[config.mk]
export PLATFORM = ihp-sg13g2
export DESIGN_NAME = param_bank_staged
export DESIGN_NICKNAME = d
export VERILOG_FILES = /design/src/rtl/param_bank_staged_pkg.sv /design/src/rtl/param_bank_staged_slot.sv /design/src/rtl/param_bank_staged.sv
export SDC_FILE = /design/constraint.sdc
export NUM_CORES = 2
export LEC_CHECK = 0
export BUFFER_PORTS_ARGS = -buffer_cell sg13g2_buf_2
export CORE_MARGIN = 25
export CORE_UTILIZATION = 29
export CTS_CLUSTER_DIAMETER = 120
export DETAILED_ROUTE_END_ITERATION = 8
export HOLD_SLACK_MARGIN = 0.06
export PLACE_DENSITY_LB_ADDON = 0.12
export RECOVER_POWER = 25
export SETUP_SLACK_MARGIN = 0.5
export SLEW_MARGIN = 20
export SYNTH_ARGS = -nofsm -noshare
export SYNTH_HDL_FRONTEND = slang
export SYNTH_HIERARCHICAL = 1
export SYNTH_SLANG_ARGS = --single-unit
[constraint.sdc]
create_clock -name clk -period 3.5 [get_ports clk]
set_clock_uncertainty 0.05 [all_clocks]
set_input_delay 0.175 -clock clk [delete_from_list [all_inputs] [get_ports clk]]
set_output_delay 0.175 -clock clk [all_outputs]
set_load 0.01 [all_outputs]
[src/rtl/param_bank_staged_pkg.sv]
// Shared definitions for the staged parameter bank: IEEE-754 default
// constants for the model cores, well-known slot indices, the commit FSM
// state type and a small word-assembly helper.
package param_bank_staged_pkg;

  localparam int DATA_W = 32;

  // IEEE-754 single-precision constants used as parameter defaults
  localparam logic [DATA_W-1:0] IEEE_1       = 32'h3F80_0000;
  localparam logic [DATA_W-1:0] PPS_COEF_DEF = 32'h3F66_6666;
  localparam logic [DATA_W-1:0] GAMMA_DEF    = 32'h42A0_0000;
  localparam logic [DATA_W-1:0] BDAMP1_DEF   = 32'h3E71_4120;
  localparam logic [DATA_W-1:0] BDAMP2_DEF   = 32'h3D14_4674;
  localparam logic [DATA_W-1:0] BDAMPC_DEF   = 32'h3C58_44D0;

  // Slot indices of the parameters the model cores expect
  localparam int SLOT_GAMMA_DYN = 0;
  localparam int SLOT_GAMMA_STA = 1;
  localparam int SLOT_BDAMP1    = 2;
  localparam int SLOT_BDAMP2    = 3;
  localparam int SLOT_BDAMPC    = 4;
  localparam int SLOT_PPS_COEF  = 5;
  localparam int SLOT_GAIN      = 6;
  localparam int SLOT_CLK_HALF  = 7;

  // Commit FSM: IDLE has nothing pending, ARMED waits for a tick,
  // HOLD has seen a tick while frozen and commits as soon as freeze drops
  typedef enum logic [1:0] {
    ST_IDLE  = 2'd0,
    ST_ARMED = 2'd1,
    ST_HOLD  = 2'd2
  } bank_state_t;

  // The host delivers each 32-bit word as two 16-bit wire halves
  function automatic logic [DATA_W-1:0] pack_word(input logic [15:0] hi,
                                                  input logic [15:0] lo);
    return {hi, lo};
  endfunction

endpackage

[src/rtl/param_bank_staged_slot.sv]
// One parameter slot: a shadow register loaded by the host trigger, an
// active register seen by the model cores, and a pending flag marking a
// shadow value that has not yet been committed.
module param_bank_staged_slot
  import param_bank_staged_pkg::*;
#(
  parameter int            DW        = DATA_W,
  parameter logic [DW-1:0] RESET_VAL = '0,
  parameter bit            IMMEDIATE = 1'b0
) (
  input  logic          clk,
  input  logic          reset,
  input  logic          load,
  input  logic          apply,
  input  logic [DW-1:0] data,
  output logic [DW-1:0] shadow,
  output logic [DW-1:0] active,
  output logic          pending
);

  // Shadow/active/pending update; an apply always takes the shadow value
  // from before a same-cycle load, and that load stays pending
  always_ff @(posedge clk or posedge reset) begin
    if (reset) begin
      shadow  <= RESET_VAL;
      active  <= RESET_VAL;
      pending <= 1'b0;
    end else if (IMMEDIATE) begin
      if (load) begin
        shadow <= data;
        active <= data;
      end
      pending <= 1'b0;
    end else begin
      if (apply && pending) begin
        active <= shadow;
      end
      if (load) begin
        shadow  <= data;
        pending <= 1'b1;
      end else if (apply) begin
        pending <= 1'b0;
      end
    end
  end

endmodule

[src/rtl/param_bank_staged.sv]
// Double-buffered bank of trigger-loaded model parameters. Host writes
// land in per-slot shadows; every pending slot is copied to the active
// outputs together on a simulation-step tick so the model cores never
// see a half-updated parameter set. Also provides a registered readback
// of either the active or the shadow copy of any slot.
module param_bank_staged
  import param_bank_staged_pkg::*;
#(
  parameter int                  N_REG     = 16,
  parameter int                  DW        = DATA_W,
  parameter int                  SEL_W     = (N_REG > 1) ? $clog2(N_REG) : 1,
  parameter logic [N_REG*DW-1:0] DEFAULTS  = '0,
  parameter bit                  IMMEDIATE = 1'b0
) (
  input  logic                clk,
  input  logic                reset,
  input  logic [N_REG-1:0]    trig,
  input  logic [15:0]         wire_lo,
  input  logic [15:0]         wire_hi,
  input  logic                commit_tick,
  input  logic                freeze,
  input  logic [SEL_W-1:0]    rd_sel,
  input  logic                rd_shadow,
  output logic [N_REG*DW-1:0] params,
  output logic [DW-1:0]       rd_data,
  output logic [N_REG-1:0]    pending,
  output logic                commit_ack,
  output logic [15:0]         commit_cnt
);

  logic [DW-1:0]       data_word;
  logic [N_REG*DW-1:0] shadow_flat;
  logic [N_REG*DW-1:0] active_flat;
  logic [N_REG-1:0]    pending_vec;
  logic                any_trig;
  logic                apply;
  logic                commit_evt;
  logic [DW-1:0]       rd_next;
  bank_state_t         state_q;
  bank_state_t         state_d;

  assign data_word = DW'(pack_word(wire_hi, wire_lo));
  assign any_trig  = |trig;

  for (genvar i = 0; i < N_REG; i++) begin : g_slot
    param_bank_staged_slot #(
      .DW        (DW),
      .RESET_VAL (DEFAULTS[i*DW +: DW]),
      .IMMEDIATE (IMMEDIATE)
    ) u_slot (
      .clk     (clk),
      .reset   (reset),
      .load    (trig[i]),
      .apply   (apply),
      .data    (data_word),
      .shadow  (shadow_flat[i*DW +: DW]),
      .active  (active_flat[i*DW +: DW]),
      .pending (pending_vec[i])
    );
  end

  // Commit FSM state register
  always_ff @(posedge clk or posedge reset) begin
    if (reset) begin
      state_q <= ST_IDLE;
    end else begin
      state_q <= state_d;
    end
  end

  // Commit FSM next state; a trigger arriving with the commit keeps us armed
  always_comb begin
    state_d = state_q;
    if (IMMEDIATE) begin
      state_d = ST_IDLE;
    end else begin
      case (state_q)
        ST_IDLE: begin
          if (any_trig) state_d = ST_ARMED;
        end
        ST_ARMED: begin
          if (commit_tick) begin
            if (freeze)        state_d = ST_HOLD;
            else if (any_trig) state_d = ST_ARMED;
            else               state_d = ST_IDLE;
          end
        end
        ST_HOLD: begin
          if (!freeze) state_d = any_trig ? ST_ARMED : ST_IDLE;
        end
        default: state_d = ST_IDLE;
      endcase
    end
  end

  // Commit FSM output: when the pending set is copied to the active outputs
  always_comb begin
    apply = 1'b0;
    if (!IMMEDIATE) begin
      case (state_q)
        ST_ARMED: apply = commit_tick && !freeze;
        ST_HOLD:  apply = !freeze;
        default:  apply = 1'b0;
      endcase
    end
    commit_evt = IMMEDIATE ? any_trig : apply;
  end

  // Acknowledge pulse and wrapping commit counter
  always_ff @(posedge clk or posedge reset) begin
    if (reset) begin
      commit_ack <= 1'b0;
      commit_cnt <= '0;
    end else begin
      commit_ack <= commit_evt;
      if (commit_evt) commit_cnt <= commit_cnt + 16'd1;
    end
  end

  // Readback select; out-of-range selects yield zero
  always_comb begin
    rd_next = '0;
    for (int i = 0; i < N_REG; i++) begin
      if (int'(rd_sel) == i) begin
        rd_next = rd_shadow ? shadow_flat[i*DW +: DW] : active_flat[i*DW +: DW];
      end
    end
  end

  // Registered readback so no input reaches an output combinationally
  always_ff @(posedge clk or posedge reset) begin
    if (reset) begin
      rd_data <= '0;
    end else begin
      rd_data <= rd_next;
    end
  end

  assign params  = active_flat;
  assign pending = pending_vec;

endmodule
* Word-level counts from Yosys, hierarchy flattened *
Index checks and enable logic that the tools add are counted.

storage, ports and cells
  register bits after elaboration = 1091
  input port bits = 57
  output and inout port bits = 577

cells by class
  $add $sub $neg = 1
  equal/unequal tests = 20
  muxes and demuxes = 56
  reductions and logical operators = 38

operator list
  operator                                                               count
  32-bit two-way mux                                                     32
  4-bit equality test, second input constant                             8
  2-bit nonzero test                                                     16
  1-bit two-way mux                                                      18
  1-bit logical AND                                                      17
  16-bit by 1-bit adder with 16-bit output, second input constant        1
  4-bit by 3-bit equality test with 1-bit output, second input constant  4
  16-bit OR reduction                                                    1
  4-bit by 2-bit equality test with 1-bit output, second input constant  2
  2-bit two-way mux                                                      4
  2-bit inequality test, second input constant                           3
  2-bit case mux with 3 select lines                                     1
  4-bit by 1-bit equality test with 1-bit output, second input constant  1
  4-bit logical NOT                                                      1
  3-bit AND reduction                                                    1
  2-bit by 1-bit equality test with 1-bit output, second input constant  1
  2-bit equality test, second input constant                             1
  2-bit logical NOT                                                      1
  1-bit case mux with 2 select lines                                     1
  1-bit logical NOT                                                      1

* Longest topological paths before layout *
  depth in word-level cells = 17
  gate-level depth with buffers = 10
  gate-level depth less buffers = 5

* By module *
Netlist, hierarchy kept.

by module, submodules not included
  module                  times used  cells an instance  area each (um^2)  seq. area each (um^2)
  param_bank_staged_slot  16          140                4521.5            3184.3
  param_bank_staged       1           1246               18069.4           2498.4

* Least setup slack after synthesis *
No wires, ideal clock.

  kind = register to register
  start = register state_q[1]
  end = register g_slot[0].u_slot.active[27]
  setup time = 0.118 ns
  arrival time = 1.530 ns
  setup slack = 1.802 ns
  stages on the path, launching flop included = 9
  buffers on the path = 3
  clock period less this slack = 1.698 ns
  path through = dfrbpq_1 buf_8 nand3b_1 a21o_1 buf_8 inv_1 nand2_2 buf_8 mux2_1

on the way
  word-level cells in the longest chain between the ends = 3
  elaborated cells between the ends (all ways) = 4
  classes of those cells = 2 x eq/ne; 1 x mux; 1 x reduce/logical

RTL lines
  item                                                                                          line                          text
  start, declared                                                                               param_bank_staged.sv:39       bank_state_t state_q;
  start signal, assigned                                                                        param_bank_staged.sv:67       state_q <= state_d;
  2-bit equality test / 2-bit by 1-bit equality test with 1-bit output (equally long branches)  param_bank_staged.sv:100      case (state_q)
  1-bit case mux with 2 select lines (*)                                                        param_bank_staged.sv:100
  via apply                                                                                     param_bank_staged.sv:36       logic apply;
  1-bit logical AND (*)                                                                         param_bank_staged_slot.sv:35  if (apply && pending) begin
  end signal, assigned                                                                          param_bank_staged_slot.sv:31  active <= data;
  end signal, assigned                                                                          param_bank_staged_slot.sv:36  active <= shadow;
  end, declared                                                                                 param_bank_staged_slot.sv:17  output logic [DW-1:0] active,

Mark *: on every way through the listed nets, which the timed path passes. The rest lies on a longest branch.
A chain may end at the register's enable or synchronous reset.

* Worst setup path in the final report *
  start = input port rd_sel[1]
  end = register rd_data[23]

on the way
  word-level cells in the longest chain between the ends = 17
  elaborated cells between the ends (all ways) = 32
  classes of those cells = 15 x eq/ne; 16 x mux; 1 x reduce/logical

RTL lines
  item                               line                      text
  start, declared                    param_bank_staged.sv:22   input logic [SEL_W-1:0] rd_sel,
  4-bit logical NOT                  param_bank_staged.sv:124  if (int'(rd_sel) == i) begin
  32-bit two-way mux (15 in series)  param_bank_staged.sv:124
  32-bit two-way mux (*)             param_bank_staged.sv:124
  via rd_next[23]                    param_bank_staged.sv:38   logic [DW-1:0] rd_next;
  end signal, assigned               param_bank_staged.sv:135  rd_data <= rd_next;
  end, declared                      param_bank_staged.sv:25   output logic [DW-1:0] rd_data,

Marks and branches as above.

==> reports/results.ini <==
[floorplanning]
fp-row-count = 147
core-area_mm2 = 0.310
die_x_um = 608
dieArea_mm2 = 0.370
die_h_um = 608
io_pins = 634
start_util_pct = 29.2
taps = 0

[pwr]
worst_ir_drop_vdd_mv = 5.44
pwr-share-clk_pct = 28.3
seqPwrFrac_pct = 53.0
power_density_mw_per_mm2 = 416
power_switching_mw = 10.8
power.static_leakage_nw = 13500
swShare_pct = 24.5
power.total_mw = 44.2
intPower_mw = 33.3
comb_power_share_pct = 18.6

[placement]
dp_cells = 4440
place_hpwl_um = 264000
place.gp.congestion = 0.548
portBuffers = 633

[hold_path]
hp-start = wire_lo[2]
hold_path_end = g_slot[11].u_slot/shadow[2]
hold_class = primary input to flop
holdPathStages = 3

[layout]
drive_gt1_share_pct = 19.0
postLayoutCoreUtil_pct = 34.2
multi_input_area_mm2 = 0.0324
final_cells = 4691
syn_to_final_growth_pct = 17.2
nets = 4735
fillers = 19200
seq_area_mm2 = 0.0534

[cts]
cts_root_buf = buf_16
clock_sinks = 1091
cts_setup_buffers = 0
cts_tree = built
h-tree-depth = 5
clock_path_buffers = 4
clkLatencyLatePin_ps = 440
clk_pin_slew_ps = 30
cts_made_buffers = 187

[worst_setup_path]
critPathLaunchType = primary input
reg2reg_depth = 9
critPathKind = primary input to flop
worstPathRequired_ps = 3760
cp_max_fo = 8
arrival_ps = 2830
worst-r2r-setup-slack_ps = 1130
worstReg2RegStart = state_q[1]
reg2reg_to = g_slot[7].u_slot/active[12]
end_kind = flop

[routing]
wl_per_cell_um = 68.9
drt_wl_total_um = 323000
drtAntennaViolNets = 0
dr.pass1.iters = 5
vias = 33400
drt-vias-per-instance = 7.12
drtIter0Drc = 1780
drc = 0

[logic_synthesis]
yosys_warnings = 19
yosysSeqAreaShare_pct = 59.1
netlist_area_mm2 = 0.0904
synth_nets = 3543
syn_inst = 3486
syn_area_per_cell_um2 = 25.9
ys_ff_latch = 1091
ys_types = 33

[sta]
tightestPinTransition_ps = 997
layout_worst_path_cycle_share_pct = 73.4
fin_crit_ps = 2570
hold_viol_final = 0
fmax_mhz = 389
slew_headroom_pct = 60.2
drv_fanout = 1
setup_violations = 0
slew_viol_final = 0
rsz0062_at_grt = false
tns_ps = 0

[flow_run]
cap_violations = 0

[global_routing]
grt_pass1_wl_um = 420000
grt-ovfl-total = 0
antenna_found_initial = 2
grt_max_degree = 17
grt_pass1_vias = 36700
grt_use_total_pct = 11.0

[outcome]
status = finished, violations left
failed_checks = max-fanout violations

## through the flow
step                      setup WS [ps]  hold WS, ps  cell area (um^2)
after floorplan                    1800          204             90400
after global placement              730          218             96300
after detailed placement            741          221             96300
after CTS                          1050         75.6            106000
after global routing                888         81.7            106000
final                               930          197            106000
## layout make-up
type | count | area share, %
multi-input cells | 2084 | 30.6
flip-flops and latches | 1091 | 50.4
clock buffers | 199 | 8.49
inverters | 40 | 0.205
diodes | 1 | 0.00513
repair buffers | 1274 | 10.3
clock inverters | 2 | 0.0154
## routing by layer
metal	vias to the layer above	wire length, um	global-route usage [%]
Metal3	475	168000	20.7
Metal5	-	100	0
Metal1	16200	-	-
Metal2	16700	152000	23.2
Metal4	12	3750	0.0852
## worst max-delay path by stage
stage | from | to | slack [ps] | cells after the start
4_1_cts | rd_sel[1] | rd_data[23] | 1050 | 10
3_5_place_dp | rd_sel[0] | rd_data[23] | 740 | 9
3_3_place_gp | rd_sel[0] | rd_data[23] | 730 | 9
2_1_floorplan | state_q[1] | g_slot[0].u_slot/active[27] | 1800 | 8
5_1_grt | rd_sel[1] | rd_data[23] | 890 | 10
6_report | rd_sel[1] | rd_data[23] | 930 | 10
## Yosys cell counts (all sizes together)
cell	n	area [um^2]
nor4	7	87.1
and3	19	241
a221oi	15	218
a21oi	13	118
and2	22	200
nand3	146	1320
xor2	3	43.5
nand2	47	399
nand4	81	882
nand3b	4	50.8
xnor2	13	189
buf	271	4320
mux4	1	38.1
mux2	1348	24500
nor2b	9	81.6
a21o	50	635
inv	40	218
dfrbpq	1091	53400
nand2b	10	90.7
nor2	5	39.9
nor3	2	25.4
and4	34	494
or3	2	25.4
o21ai	8	72.6
a22oi	245	2660
## power groups by stage
| stage | logic, mW | registers, mW | clock network (mW) |
|---|---|---|---|
| 2_1_floorplan | 3.40 | 23.0 | 0 |
| 3_3_place_gp | 8.51 | 23.5 | 0 |
| 3_5_place_dp | 8.48 | 23.6 | 0 |
| 4_1_cts | 8.53 | 23.5 | 12.5 |
| 5_1_grt | 8.99 | 23.8 | 13.0 |
| 6_report | 8.22 | 23.4 | 12.5 |
## flip-flops by register name, summed over array words and instances (netlist names)
| register | count |
|---|---|
| commit_ack | 1 |
| g_slot.u_slot/pending | 16 |
| rd_data | 32 |
| state_q | 2 |
| g_slot.u_slot/shadow | 512 |
| g_slot.u_slot/active | 512 |
| commit_cnt | 16 |
## cells in the final DEF, fill, tap and decap left out
master | Yosys | layout
inv_1 | 40 | 41
dlygate4sd3_1 | 0 | 49
dfrbpq_1 | 1091 | 1091
nor2b_1 | 9 | 9
a221oi_1 | 15 | 15
inv_4 | 0 | 1
buf_1 | 10 | 586
and4_1 | 34 | 34
xor2_1 | 3 | 3
and2_1 | 22 | 22
nor4_1 | 6 | 6
a21o_1 | 50 | 50
buf_8 | 80 | 2
nand2_2 | 16 | 16
nand4_1 | 81 | 81
xnor2_1 | 13 | 13
o21ai_1 | 8 | 8
buf_16 | 0 | 198
mux2_1 | 1316 | 1316
nor2_1 | 4 | 4
buf_2 | 49 | 635
buf_4 | 132 | 3
mux4_1 | 1 | 1
nand2_1 | 31 | 31
a21oi_1 | 13 | 13
mux2_2 | 32 | 32
nand3b_1 | 4 | 4
and3_1 | 19 | 19
nor2_2 | 1 | 1
antennanp | 0 | 1
nand3_1 | 146 | 146
nor3_2 | 1 | 1
nor4_2 | 1 | 1
nor3_1 | 1 | 1
a22oi_1 | 245 | 245
nand2b_1 | 10 | 10
or3_1 | 2 | 2
## kinds of logic after synthesis
logic type             count (synthesis)  synth area share [%]
multiplexers                        1349                  27.2
flip-flops                          1091                  59.1
AND/OR/NAND/NOR                      388                  4.36
AO/OA/AOI/OAI                        331                  4.09
buffers and inverters                311                  5.02
XOR/XNOR                              16                 0.257
## what timing repair did
| item | in CTS | in global routing |
|---|---|---|
| hold endpoints to repair | 222 | 0 |
| hold buffers | 49 | 0 |
| resized for setup | 0 | 0 |
## critical path, stage by stage
cell	delay [ps]
dlygate4sd3_1	360
buf_2	130
buf_1	150
nor4_1	810
buf_1	450
buf_1	290
nand2_1	90
and4_1	130
nand4_1	120
a21o_1	110
Note: power is estimated with default switching activity, not from simulation.
